--- config.mk ---
export PLATFORM = asap7
export DESIGN_NAME = lcd_cmd_sched_flat
export DESIGN_NICKNAME = d
export VERILOG_FILES = /design/src/rtl/lcd_pkg.sv /design/src/rtl/lcd_cmd_sched_if.sv /design/src/rtl/lcd_cmd_fifo.sv /design/src/rtl/lcd_cmd_sched.sv /design/src/flat_wrapper.sv
export SDC_FILE = /design/constraint.sdc
export NUM_CORES = 1
export LEC_CHECK = 0
export BUFFER_PORTS_ARGS = -buffer_cell BUFx2_ASAP7_75t_R
export CORE_AREA = 1 1 8.4 9.3
export CORNER = TC
export CTS_BUF_LIST = BUFx16f_ASAP7_75t_R
export CTS_CLUSTER_DIAMETER = 40
export DETAILED_ROUTE_END_ITERATION = 8
export DIE_AREA = 0 0 9.4 10.3
export GPL_ROUTABILITY_DRIVEN = 0
export PLACE_DENSITY = 0.78
export SYNTH_ARGS = -nofsm -noshare
export SYNTH_HDL_FRONTEND = slang
export SYNTH_HIERARCHICAL = 1
export SYNTH_MINIMUM_KEEP_SIZE = 0
export SYNTH_SLANG_ARGS = --single-unit
--- constraint.sdc ---
# times in ps, capacitances in fF
create_clock -name clk -period 407 [get_ports clk]
set_clock_uncertainty 10 [all_clocks]
set_input_delay 0 -clock clk [delete_from_list [all_inputs] [get_ports clk]]
set_output_delay 0 -clock clk [all_outputs]
set_load 1 [all_outputs]
--- src/rtl/lcd_pkg.sv ---
// Shared definitions for the LCD command scheduler: command codes, FSM states
// and the default pixel address width.
package lcd_pkg;

    localparam int CMD_W  = 3;
    localparam int AW_DEF = 6;

    localparam logic [CMD_W-1:0] CMD_WRITE = 3'd0;
    localparam logic [CMD_W-1:0] CMD_UP    = 3'd1;
    localparam logic [CMD_W-1:0] CMD_DOWN  = 3'd2;
    localparam logic [CMD_W-1:0] CMD_LEFT  = 3'd3;
    localparam logic [CMD_W-1:0] CMD_RIGHT = 3'd4;
    localparam logic [CMD_W-1:0] CMD_AVG   = 3'd5;
    localparam logic [CMD_W-1:0] CMD_MIRX  = 3'd6;
    localparam logic [CMD_W-1:0] CMD_MIRY  = 3'd7;

    typedef enum logic [2:0] {
        LOAD,
        DRAIN,
        RUN,
        ISSUE,
        WRITE,
        DONE
    } state_t;

    // Every code other than the write-back is forwarded to the datapath.
    function automatic logic is_op_cmd(input logic [CMD_W-1:0] cmd);
        return cmd != CMD_WRITE;
    endfunction

endpackage

--- src/rtl/lcd_cmd_sched_if.sv ---
// Host command and datapath command handshakes of the LCD scheduler.
// master = host/datapath side, slave = scheduler side.
interface lcd_cmd_sched_if;
    import lcd_pkg::*;

    logic [CMD_W-1:0] host_cmd;
    logic             host_valid;
    logic             host_ready;
    logic [CMD_W-1:0] dp_cmd;
    logic             dp_cmd_valid;
    logic             dp_busy;

    modport master (
        output host_cmd, host_valid, dp_busy,
        input  host_ready, dp_cmd, dp_cmd_valid
    );

    modport slave (
        input  host_cmd, host_valid, dp_busy,
        output host_ready, dp_cmd, dp_cmd_valid
    );

endinterface

--- src/rtl/lcd_cmd_fifo.sv ---
// Small synchronous command FIFO with occupancy count; pointers wrap modulo
// DEPTH (power of two), async active-low reset empties it.
module lcd_cmd_fifo #(
    parameter int DEPTH = 4,
    parameter int W     = 3
) (
    input  logic                     clk,
    input  logic                     rst_n,
    input  logic                     push,
    input  logic [W-1:0]             din,
    input  logic                     pop,
    output logic [W-1:0]             dout,
    output logic [$clog2(DEPTH):0]   count,
    output logic                     full,
    output logic                     empty
);

    localparam int PW = $clog2(DEPTH);
    localparam int CW = PW + 1;

    logic [W-1:0]  mem_q [DEPTH];
    logic [PW-1:0] wr_ptr_q, wr_ptr_d;
    logic [PW-1:0] rd_ptr_q, rd_ptr_d;
    logic [CW-1:0] count_q, count_d;
    logic          do_push, do_pop;

    assign full    = (count_q == CW'(DEPTH));
    assign empty   = (count_q == '0);
    assign do_push = push && !full;
    assign do_pop  = pop && !empty;
    assign dout    = mem_q[rd_ptr_q];
    assign count   = count_q;

    always_comb begin
        wr_ptr_d = wr_ptr_q;
        rd_ptr_d = rd_ptr_q;
        count_d  = count_q;
        if (do_push) wr_ptr_d = wr_ptr_q + 1'b1;
        if (do_pop)  rd_ptr_d = rd_ptr_q + 1'b1;
        case ({do_push, do_pop})
            2'b10:   count_d = count_q + 1'b1;
            2'b01:   count_d = count_q - 1'b1;
            default: count_d = count_q;
        endcase
    end

    always_ff @(posedge clk or negedge rst_n) begin
        if (!rst_n) begin
            wr_ptr_q <= '0;
            rd_ptr_q <= '0;
            count_q  <= '0;
        end else begin
            wr_ptr_q <= wr_ptr_d;
            rd_ptr_q <= rd_ptr_d;
            count_q  <= count_d;
        end
    end

    // Storage needs no reset: an empty count makes its contents irrelevant.
    always_ff @(posedge clk) begin
        if (do_push) mem_q[wr_ptr_q] <= din;
    end

endmodule

--- src/rtl/lcd_cmd_sched.sv ---
// Start-up IROM load sequencer plus host command scheduler for the 8x8 image
// datapath: op commands go out over valid/busy, command 0 runs IRB write-back.
module lcd_cmd_sched import lcd_pkg::*; #(
    parameter int DEPTH = 4,
    parameter int AW    = AW_DEF
) (
    input  logic                   clk,
    input  logic                   reset,
    lcd_cmd_sched_if.slave         bus,
    output logic                   IROM_EN,
    output logic [AW-1:0]          IROM_A,
    output logic                   load_en,
    output logic [AW-1:0]          load_a,
    output logic                   IRB_RW,
    output logic [AW-1:0]          IRB_A,
    output logic [$clog2(DEPTH):0] q_count,
    output logic                   busy,
    output logic                   done
);

    localparam logic [AW-1:0] ADDR_LAST = {AW{1'b1}};

    state_t           state_q, state_d;
    logic [AW-1:0]    irom_a_q, irom_a_d;
    logic [AW-1:0]    irb_a_q, irb_a_d;
    logic             load_en_q, load_en_d;
    logic [AW-1:0]    load_a_q, load_a_d;
    logic [CMD_W-1:0] dp_cmd_q, dp_cmd_d;

    logic             fifo_pop;
    logic [CMD_W-1:0] fifo_head;
    logic             fifo_full;
    logic             fifo_empty;

    lcd_cmd_fifo #(
        .DEPTH (DEPTH),
        .W     (CMD_W)
    ) u_fifo (
        .clk   (clk),
        .rst_n (reset),
        .push  (bus.host_valid),
        .din   (bus.host_cmd),
        .pop   (fifo_pop),
        .dout  (fifo_head),
        .count (q_count),
        .full  (fifo_full),
        .empty (fifo_empty)
    );

    always_comb begin
        state_d   = state_q;
        irom_a_d  = irom_a_q;
        irb_a_d   = irb_a_q;
        dp_cmd_d  = dp_cmd_q;
        fifo_pop  = 1'b0;
        load_en_d = (state_q == LOAD);
        load_a_d  = irom_a_q;

        case (state_q)
            LOAD: begin
                irom_a_d = irom_a_q + 1'b1;
                if (irom_a_q == ADDR_LAST) state_d = DRAIN;
            end
            // One idle cycle lets the last ROM word land in the buffer.
            DRAIN: state_d = RUN;
            RUN: begin
                if (!fifo_empty) begin
                    fifo_pop = 1'b1;
                    if (is_op_cmd(fifo_head)) begin
                        dp_cmd_d = fifo_head;
                        state_d  = ISSUE;
                    end else begin
                        irb_a_d = '0;
                        state_d = WRITE;
                    end
                end
            end
            ISSUE: begin
                if (!bus.dp_busy) state_d = RUN;
            end
            WRITE: begin
                irb_a_d = irb_a_q + 1'b1;
                if (irb_a_q == ADDR_LAST) state_d = DONE;
            end
            DONE:    state_d = RUN;
            default: state_d = LOAD;
        endcase
    end

    always_ff @(posedge clk or negedge reset) begin
        if (!reset) begin
            state_q   <= LOAD;
            irom_a_q  <= '0;
            irb_a_q   <= '0;
            load_en_q <= 1'b0;
            load_a_q  <= '0;
            dp_cmd_q  <= '0;
        end else begin
            state_q   <= state_d;
            irom_a_q  <= irom_a_d;
            irb_a_q   <= irb_a_d;
            load_en_q <= load_en_d;
            load_a_q  <= load_a_d;
            dp_cmd_q  <= dp_cmd_d;
        end
    end

    // Reset is folded in so the ROM stays disabled while reset is held in LOAD.
    assign IROM_EN          = !reset || (state_q != LOAD);
    assign IROM_A           = irom_a_q;
    assign load_en          = load_en_q;
    assign load_a           = load_a_q;
    assign IRB_RW           = (state_q != WRITE);
    assign IRB_A            = irb_a_q;
    assign busy             = (state_q != RUN);
    assign done             = (state_q == DONE);
    assign bus.dp_cmd       = dp_cmd_q;
    assign bus.dp_cmd_valid = (state_q == ISSUE);
    assign bus.host_ready   = reset && !fifo_full;

endmodule
--- src/flat_wrapper.sv ---
// flat-port wrapper written by rule: the top's interface ports become plain ports
module lcd_cmd_sched_flat import lcd_pkg::*;
#(
    parameter int DEPTH = 4,
    parameter int AW    = AW_DEF
)
  (clk, reset, IROM_EN, IROM_A, load_en, load_a, IRB_RW, IRB_A, q_count, busy, done, bus_host_cmd, bus_host_valid, bus_dp_busy, bus_host_ready, bus_dp_cmd, bus_dp_cmd_valid);
  lcd_cmd_sched_if bus_i ();
  input  logic clk;
  input  logic reset;
  output logic IROM_EN;
  output logic [AW-1:0] IROM_A;
  output logic load_en;
  output logic [AW-1:0] load_a;
  output logic IRB_RW;
  output logic [AW-1:0] IRB_A;
  output logic [$clog2(DEPTH):0] q_count;
  output logic busy;
  output logic done;
  input wire logic [$bits(bus_i.host_cmd)-1:0] bus_host_cmd;
  input wire logic [$bits(bus_i.host_valid)-1:0] bus_host_valid;
  input wire logic [$bits(bus_i.dp_busy)-1:0] bus_dp_busy;
  output wire logic [$bits(bus_i.host_ready)-1:0] bus_host_ready;
  output wire logic [$bits(bus_i.dp_cmd)-1:0] bus_dp_cmd;
  output wire logic [$bits(bus_i.dp_cmd_valid)-1:0] bus_dp_cmd_valid;
  assign bus_i.host_cmd = bus_host_cmd;
  assign bus_i.host_valid = bus_host_valid;
  assign bus_i.dp_busy = bus_dp_busy;
  assign bus_host_ready = bus_i.host_ready;
  assign bus_dp_cmd = bus_i.dp_cmd;
  assign bus_dp_cmd_valid = bus_i.dp_cmd_valid;
  lcd_cmd_sched #(.DEPTH(DEPTH), .AW(AW)) u_core (.clk(clk), .reset(reset), .bus(bus_i), .IROM_EN(IROM_EN), .IROM_A(IROM_A), .load_en(load_en), .load_a(load_a), .IRB_RW(IRB_RW), .IRB_A(IRB_A), .q_count(q_count), .busy(busy), .done(done));
endmodule
==> metrics.cfg, run 1 <==
[synth]
postSynthAreaPerCell_sq_um=0.141
synth_seq_cells=44
synth_common_cells=INVx1, DFFASRHQNx1, NAND2x1
synth_top_area_frac=0.371
synth_cell_types=35
yosysMostFrequentCell=INVx1
synth.largest_area_cell=DFFASRHQNx1
syn_area_sq_um=32.7
synthTopCellsByArea=DFFASRHQNx1, DFFHQNx1, INVx1
ys_seq_area_frac=0.478
syn_inst=232
yosysWarnings=34
ys_async_sr_fraction=0.727
synth_flop_cell=DFFASRHQNx1

[floorplan]
initial_core_util=0.550
fp.coreArea_sq_um=59.5
io_pins=38
die_w_um=9.40
die-area_sq_um=96.8
rows=30
die_y_um=10.3

[worst_setup_path]
crit_cells=7
r2r_cells=7
slowest_delay_ps=107
path_max_fanout=14
path_class=reg2reg
critPathCaptureType=register
critPathBufInv=1
r2r-end=u_core/IRB_A[5]
timing.rr.start=u_core/u_fifo/rd_ptr_q[0]
crit_chain=NAND2x1 -> OA211x2 -> AO21x1 -> OR3x1 -> INVx1 -> AO22x1 -> AOI22x1
startpoint=u_core/u_fifo/rd_ptr_q[0]
slowest_stage=DFFASRHQNx1
r2r_slack_ps=74
cp_top_family=compound AO/OA/AOI/OAI gates
required_ps=429
cp-start-kind=register
cp-endpoint=u_core/IRB_A[5]
worst-endpoint-arrival_ps=356

[finish]
n_fill_cell=344
layout-drive-gt1-share=0.338
layout.nets=314
area_delta_synth_final_pct=22.5
stdcell_count=368
multi_input_area_sq_um=14.0
diodes=0
register_area_sq_um=15.6

[global_routing]
m2_usage=0.145
grt_pass1_vias=2029
overflow=0
grt_max_degree=33
busiest_layer=M3
m4_usage=0.0247
grt_pass1_wl_um=893
grt_use_m3=0.147
grt_util_all_layers=0.0699

[clock_network]
cts_tree=built
cts_setup_buffers=0
clockBufferDepth=2
clockRootBuffer=BUFx16f
cts_inserted_buffers=5
htree_levels=2
clock-sinks=44
clk_latency_ps=41
path_clk_slew_ps=12

[placement]
port_buffers=37
dpl.cell_count=349
dpl.hpwl_um=389

[drt]
vias=2147
firstDrtPassIters=3
ant_nets=0
drc=0
first_iter_violations=19
post_drt_wl_per_cell_um=1.44
routed_wl_um=530
viasPerCell=5.83

[sta]
drv_slew=0
rsz0062_at_grt=false
max_freq_mhz=3000
setup_tns_ps=0
period_minus_slack_ps=333
tightestPinTransition_ps=140
setup_viol=0
hold_viol=0
timing.slew.headroom=0.563
post-route-period-util=0.819

[power_and_ir_drop]
leakagePower_nw=28.8
finalPower_mw=0.703
power_density_nw_per_um2=17500
irDropWorstVdd_uv=4420

[hold_path]
min_path_type=in2reg

[run]
maxCapViolCount=0

[outcome]
status=completed

report_power, final:
group          leakage, nW  internal, mW  switching [mW]
clock network         2.79        0.0878          0.0521
registers             7.98         0.203          0.0602
logic                 18.0         0.159           0.141
total                 28.8         0.450           0.253
layout make-up:
cell class,count,area share
Clock buffer,5,0.0400
Clock inverter,3,0.00545
Inverter,43,0.0480
Multi-Input combinational cell,132,0.349
Sequential cell,44,0.390
Tap cell,60,0.0436
Tie cell,32,0.0349
Timing Repair Buffer,49,0.0894
what timing repair did:
item / in CTS / in global routing
endpoints found under the hold margin: 46 / 0
resized for setup: 0 / 0
setup endpoints to repair: 0 / 0
hold buffers: 11 / 0
kinds of logic (layout without fill, tap and decap cells):
| kind of cell | Yosys count | in the layout | synth area share |
|---|---|---|---|
| buffers and inverters | 54 | 100 | 0.0922 |
| other | 2 | 32 | 0.00267 |
| xor gates and xnor gates | 9 | 9 | 0.0459 |
| and+or+nand+nor | 70 | 70 | 0.203 |
| DFF | 44 | 44 | 0.478 |
| AOI/OAI and AO/OA | 53 | 53 | 0.179 |
layer usage:
metal,routed length (um),up-vias,share of wire
M3,271,102,0.51
M5,19,0,0.036
M6,0,0,0
M4,45,24,0.085
M7,0,-,0
M1,-,864,-
M2,193,1157,0.36
how the worst min path moves through the flow:
stage	startpoint	end	cells past startpoint
floorplan	reset	u_core/IRB_A[0]	0
global placement	bus_dp_busy	u_core/state_q[0]	3
detailed placement	bus_dp_busy	u_core/state_q[0]	3
CTS	bus_host_cmd[1]	u_core/u_fifo/mem_q[1][1]	4
global route	bus_host_cmd[1]	u_core/u_fifo/mem_q[1][1]	4
finish	bus_host_cmd[1]	u_core/u_fifo/mem_q[1][1]	4
per-stage QoR:
step	hold WS (ps)	utilization	setup WS, ps	instance area [sq um]
2_1_floorplan	-31.2	-	98.2	34.0
3_3_place_gp	18.7	0.630	78.7	37.5
3_5_place_dp	19.1	0.630	71.9	37.5
4_1_cts	1.89	0.674	74.4	40.1
5_1_grt	2.72	0.674	60.4	40.1
6_report	2.96	0.674	73.5	40.1
cell usage in the layout, fill, tap and decap left out, types with 5 or more instances in the layout:
cell type     n
AO21x2        7
NOR2x1       10
OA21x2       10
NAND2x1      17
DFFHQNx1     12
OR3x1         9
DFFASRHQNx1  32
BUFx2        48
OAI21x1       8
INVx1        41
TIEHIx1      32
BUFx16f       5
OA211x2       9
AND2x2        8
AO21x1       10
AND3x1        8
state kept, by name (all words and copies together), names as in the netlist:
register                count
u_core/state_q              3
u_core/load_a               6
u_core/u_fifo/wr_ptr_q      2
u_core/u_fifo/mem_q        12
u_core/u_fifo/count         3
u_core/load_en              1
u_core/u_fifo/rd_ptr_q      2
u_core/bus.dp_cmd           3
u_core/IRB_A                6
u_core/IROM_A               6
worst reg2reg max path: cells and delay by family, from the launching register on:
family | cells | stage delay [ps]
flops | 1 | 107
simple gates | 2 | 57
compound gates | 4 | 139
buf+inv | 1 | 13
No activity file was read; power rests on OpenSTA's default activity.
==> run 2: changes to the inputs <==
==> constraint.sdc (replaced) <==
# times in ps, capacitances in fF
create_clock -name clk -period 320 [get_ports clk]
set_clock_uncertainty 10 [all_clocks]
set_input_delay 0 -clock clk [delete_from_list [all_inputs] [get_ports clk]]
set_output_delay 0 -clock clk [all_outputs]
set_load 1 [all_outputs]
==> run 2 against run 1 <==
Wire length is 1.9% lower. Final area increased by 2.0%. Combinational power up 39%. Highest routed layer unchanged.
==> metrics.cfg, run 2 (same netlist as run 1, synthesis figures left out) <==
[clock_network]
path_clk_slew_ps=12
htree_levels=2
clk_latency_ps=41
clock-sinks=44
cts_tree=built
clockRootBuffer=BUFx16f
postCtsResizedCells=0
clockBufferDepth=2
cts_inserted_buffers=5

[global_routing]
grt_max_degree=30
grt_pass1_wl_um=913
grt_util_all_layers=0.0712
m4_usage=0.0242
grt_pass1_vias=2145
m2_usage=0.144
overflow=0
busiest_layer=M3
grt_use_m3=0.150

[floorplan]
die_y_um=10.3
rows=30
fp.coreArea_sq_um=59.5
initial_core_util=0.550
io_pins=38
die-area_sq_um=96.8
die_w_um=9.40

[worst_setup_path]
worst-endpoint-arrival_ps=325
critPathCaptureType=register
cp-start-kind=register
required_ps=343
path_class=reg2reg
path_max_fanout=14

[placement]
dpl.hpwl_um=395
port_buffers=37
dp_slack_ps=18.3

[sta]
timing.final.ws_setup_ps=17.4
setup_viol=0
drv_slew=0
timing.slew.headroom=0.725
max_freq_mhz=3300
hold_viol=0
period_minus_slack_ps=303
tightestPinTransition_ps=88.0
post-route-period-util=0.946
setup_tns_ps=0
rsz0062_at_grt=false

[finish]
layout.nets=322
top_register=u_core/u_fifo/mem_q
largest_reg_flops=12
area_delta_synth_final_pct=24.9
n_fill_cell=327
layout_common_cells=BUFx2, INVx1, DFFASRHQNx1, TIEHIx1, NAND2x1
layout-drive-gt1-share=0.358
mostFrequentLayoutCell=BUFx2
diodes=0

[power_and_ir_drop]
leakagePower_nw=29.9
irDropWorstVdd_uv=5350
finalPower_mw=0.913
power_density_nw_per_um2=22300

[run]
maxCapViolCount=0

[drt]
first_iter_violations=20
routed_wl_um=520
viasPerCell=5.75
post_drt_wl_per_cell_um=1.38
drc=0
vias=2163
firstDrtPassIters=3
ant_nets=0

[hold_path]
min_path_type=in2reg

[outcome]
status=completed

[run 2: changes by cell type in the layout (fill, tap and decap cells not counted)]
| cell | delta |
|---|---|
| INVx6 | +1 |
| BUFx6f | +1 |
| INVx4 | +1 |
| INVx5 | -1 |
| INVx1 | -1 |
| BUFx2 | +2 |
| BUFx3 | +5 |
[run 2: report_power, final]
group          internal (mW)  leakage [nW]  switching [mW]
registers              0.258          7.98          0.0576
clock network          0.113          2.89          0.0687
logic                  0.215          19.1           0.201
total                  0.586          29.9           0.327
[run 2: metrics by stage]
step | cells | hold slack, ps | area, sq um | utilization
floorplan | 262 | -31.2 | 34.0 | -
global placement | 355 | -10.7 | 38.1 | 0.640
detailed placement | 355 | -10.4 | 38.1 | 0.640
CTS | 376 | 1.50 | 40.9 | 0.688
global route | 376 | 2.41 | 40.9 | 0.688
finish | 376 | 2.63 | 40.9 | 0.688
[run 2: repair_timing]
action	4_1_cts	5_1_grt
setup buffers	0	0
hold buffers	13	0
endpoints found under the hold margin	46	0
[run 2: worst max-delay path, stage by stage (launching register included)]
cell	delay [ps]
DFFASRHQNx1	58
BUFx6f	27
NAND2x1	10
OA211x2	35
AO21x1	24
OR3x1	40
INVx1	12
AO22x1	52
AOI22x1	23
[run 2: cell type report]
class	instances	area [sq um]	area share
inverters	43	1.92	0.0471
tie cells	32	1.40	0.0342
clock inverters	3	0.277	0.00677
clock buffers	5	1.60	0.0392
repair buffers	57	4.32	0.106
well taps	60	1.75	0.0428
multi-input cells	132	14.0	0.342
flip-flops and latches	44	15.6	0.382
[run 2: worst paths after layout]
check,start,endpoint,slack (ps),cells past startpoint
worst max-delay path,u_core/u_fifo/rd_ptr_q[0],u_core/IRB_A[1],17,8
max in group asynchronous,reset,u_core/IRB_A[2],239,5
worst min register to register,u_core/IROM_A[5],u_core/load_a[5],52,1
worst min-delay path,bus_host_cmd[1],u_core/u_fifo/mem_q[1][1],3,4
worst max register to register,u_core/u_fifo/rd_ptr_q[0],u_core/IRB_A[1],17,8
min in group asynchronous,reset,u_core/u_fifo/rd_ptr_q[0],15,5
[run 2: routing by layer]
layer	wire [um]	vias up
M1	-	880
M2	183	1163
M3	277	94
M4	38	26
M5	21	0
M6	0	0
M7	0	-
==> run 3: changes to the inputs <==
--- a/config.mk
+++ b/config.mk
@@ -5,15 +5,14 @@
 export SDC_FILE = /design/constraint.sdc
 export NUM_CORES = 1
 export LEC_CHECK = 0
-export BUFFER_PORTS_ARGS = -buffer_cell BUFx2_ASAP7_75t_R
-export CORE_AREA = 1 1 8.4 9.3
+export CORE_AREA = 1 1 8.2 9.1
 export CORNER = TC
-export CTS_BUF_LIST = BUFx16f_ASAP7_75t_R
 export CTS_CLUSTER_DIAMETER = 40
 export DETAILED_ROUTE_END_ITERATION = 8
-export DIE_AREA = 0 0 9.4 10.3
+export DIE_AREA = 0 0 9.2 10.1
+export DONT_BUFFER_PORTS = 1
 export GPL_ROUTABILITY_DRIVEN = 0
-export PLACE_DENSITY = 0.78
+export PLACE_DENSITY = 0.75
 export SYNTH_ARGS = -nofsm -noshare
 export SYNTH_HDL_FRONTEND = slang
 export SYNTH_HIERARCHICAL = 1
==> run 3 against run 2 <==
Sequential share of layout area up 2.4 points. Final cell count down 4.8%. Via count decreased by 0.92%. Largest power group unchanged. Critical path depth increased by 1. Global-route usage increased by 0.41 points. Critical path type unchanged. Maximum frequency up 1.2%. First-iteration DRC count rose by 90%. Sequential cell count unchanged. Count of clock-buffer cells in the layout stayed put. Sequential power is 2% lower. Core utilization is 0.14 points higher.
==> metrics.cfg, run 3 (same netlist as run 1, synthesis figures left out) <==
[outcome]
status=completed

[clock_network]
cts_setup_buffers=0
path_clk_slew_ps=46
clockRootBuffer=BUFx2
cts_inserted_buffers=5
htree_levels=2
clockBufferDepth=2
cts_tree=built
clk_latency_ps=57
clock-sinks=44

[power_and_ir_drop]
swShare=0.396
power_density_nw_per_um2=20900
finalPower_mw=0.802
clockPowerShare=0.099
p_sw_mw=0.317
irDropWorstVdd_uv=4290
leakagePower_nw=25.9
pwr-share-seq=0.388
pwr-share-comb=0.512
internal_power_mw=0.485

[floorplan]
initial_core_util=0.586
die_w_um=9.20
rows=29
io_pins=38
die-area_sq_um=92.9
die_y_um=10.1
fp.coreArea_sq_um=55.8

[sta]
rsz0062_at_grt=false
timing.slew.headroom=0.561
drv_slew=0
post-route-period-util=0.935
setup_tns_ps=0
hold_ws_ps=1.82
hold_viol=0
max_freq_mhz=3340
setup_viol=0
tightestPinTransition_ps=140
period_minus_slack_ps=299

[worst_setup_path]
critPathCaptureType=register
path_class=reg2reg
worst-endpoint-arrival_ps=331
r2r-end=u_core/state_q[0]
r2r_cells=9
timing.rr.start=u_core/u_fifo/rd_ptr_q[0]
r2r_slack_ps=21
required_ps=352
cp-start-kind=register
path_max_fanout=14

[finish]
top_register=u_core/u_fifo/mem_q
largest_reg_flops=12
diodes=0
layout.nets=306
design_area_sq_um=38.4
layout_common_cells=INVx1, BUFx2, DFFASRHQNx1, TIEHIx1, NAND2x1
mostFrequentLayoutCell=INVx1
area_delta_synth_final_pct=17.5
layout-drive-gt1-share=0.327
final_util=0.689

[drt]
ant_nets=0
viasPerCell=5.99
vias=2143
routed_wl_um=542
post_drt_wl_per_cell_um=1.51
drc=0
firstDrtPassIters=3
first_iter_violations=38

[hold_path]
min_path_type=in2async

[global_routing]
grt_pass1_vias=1983
overflow=0
grt_pass1_wl_um=909
grt_util_all_layers=0.0753
grt_max_degree=33

[placement]
port_buffers=0
place_area_sq_um=35.3
dpl.hpwl_um=382

[run]
maxCapViolCount=0

[run 3: changes by cell type in the layout (fill, tap and decap cells not counted)]
cell / change
BUFx16f: -5
INVx6: -1
BUFx2: -11
AO22x2: +1
AO22x1: -1
INVx4: -1
INVx5: +2
[run 3: critical path, stage by stage (launching register included)]
cell and delay, ps:
DFFASRHQNx1 70, BUFx6f 30, NAND2x1 15, OA211x2 27, AO21x1 17, OR3x1 27
AND4x1 38, OAI22x1 15, OAI21x1 13, BUFx2 19
[run 3: metal layers]
layer  part of all wire  vias to the layer above  GRT usage  wire, um
M1                    -                      850          -         -
M7                    0                        -          0         0
M2                 0.36                     1159      0.154       195
M6                    0                        0          0         0
M5                0.037                        0     0.0224        20
M3                 0.52                      110      0.164       280
M4                0.085                       24     0.0269        46
[run 3: power groups by stage]
stage	combinational, mW	sequential, mW	clock, mW
2_1_floorplan	0.355	0.311	0
3_3_place_gp	0.370	0.317	0
3_5_place_dp	0.375	0.318	0
4_1_cts	0.410	0.311	0.0809
5_1_grt	0.432	0.316	0.0847
6_report	0.411	0.311	0.0796
[run 3: area by class of cell]
cell class	count	area, sq um
Fill cell	291	17.4
Tie cell	32	1.40
Multi-Input combinational cell	132	14.0
Inverter	43	1.92
Clock buffer	5	0.365
Clock inverter	3	0.277
Timing Repair Buffer	41	3.15
Sequential cell	44	15.6
Tap cell	58	1.69
[run 3: through the flow]
stage,setup WS (ps),std cells
2_1_floorplan,11.2,262
3_3_place_gp,21.0,316
3_5_place_dp,14.2,316
4_1_cts,9.04,358
5_1_grt,13.3,358
6_report,20.9,358
[run 3: timing repair]
item / CTS / global route
gates resized for setup: 0 / 1
setup endpoints to repair: 0 / 2
endpoints found under the hold margin: 51 / 0
hold buffers: 34 / 0
[run 3: how the worst max path moves through the flow]
stage,slack [ps],cells past startpoint,endpoint,from
6_report,21,9,u_core/state_q[0],u_core/u_fifo/rd_ptr_q[0]
5_1_grt,13,9,u_core/state_q[0],u_core/u_fifo/rd_ptr_q[0]
4_1_cts,9,8,u_core/IRB_A[5],u_core/u_fifo/rd_ptr_q[0]
3_5_place_dp,14,7,u_core/state_q[2],u_core/u_fifo/rd_ptr_q[0]
3_3_place_gp,21,7,u_core/state_q[2],u_core/u_fifo/rd_ptr_q[0]
2_1_floorplan,11,7,u_core/state_q[2],u_core/u_fifo/rd_ptr_q[0]
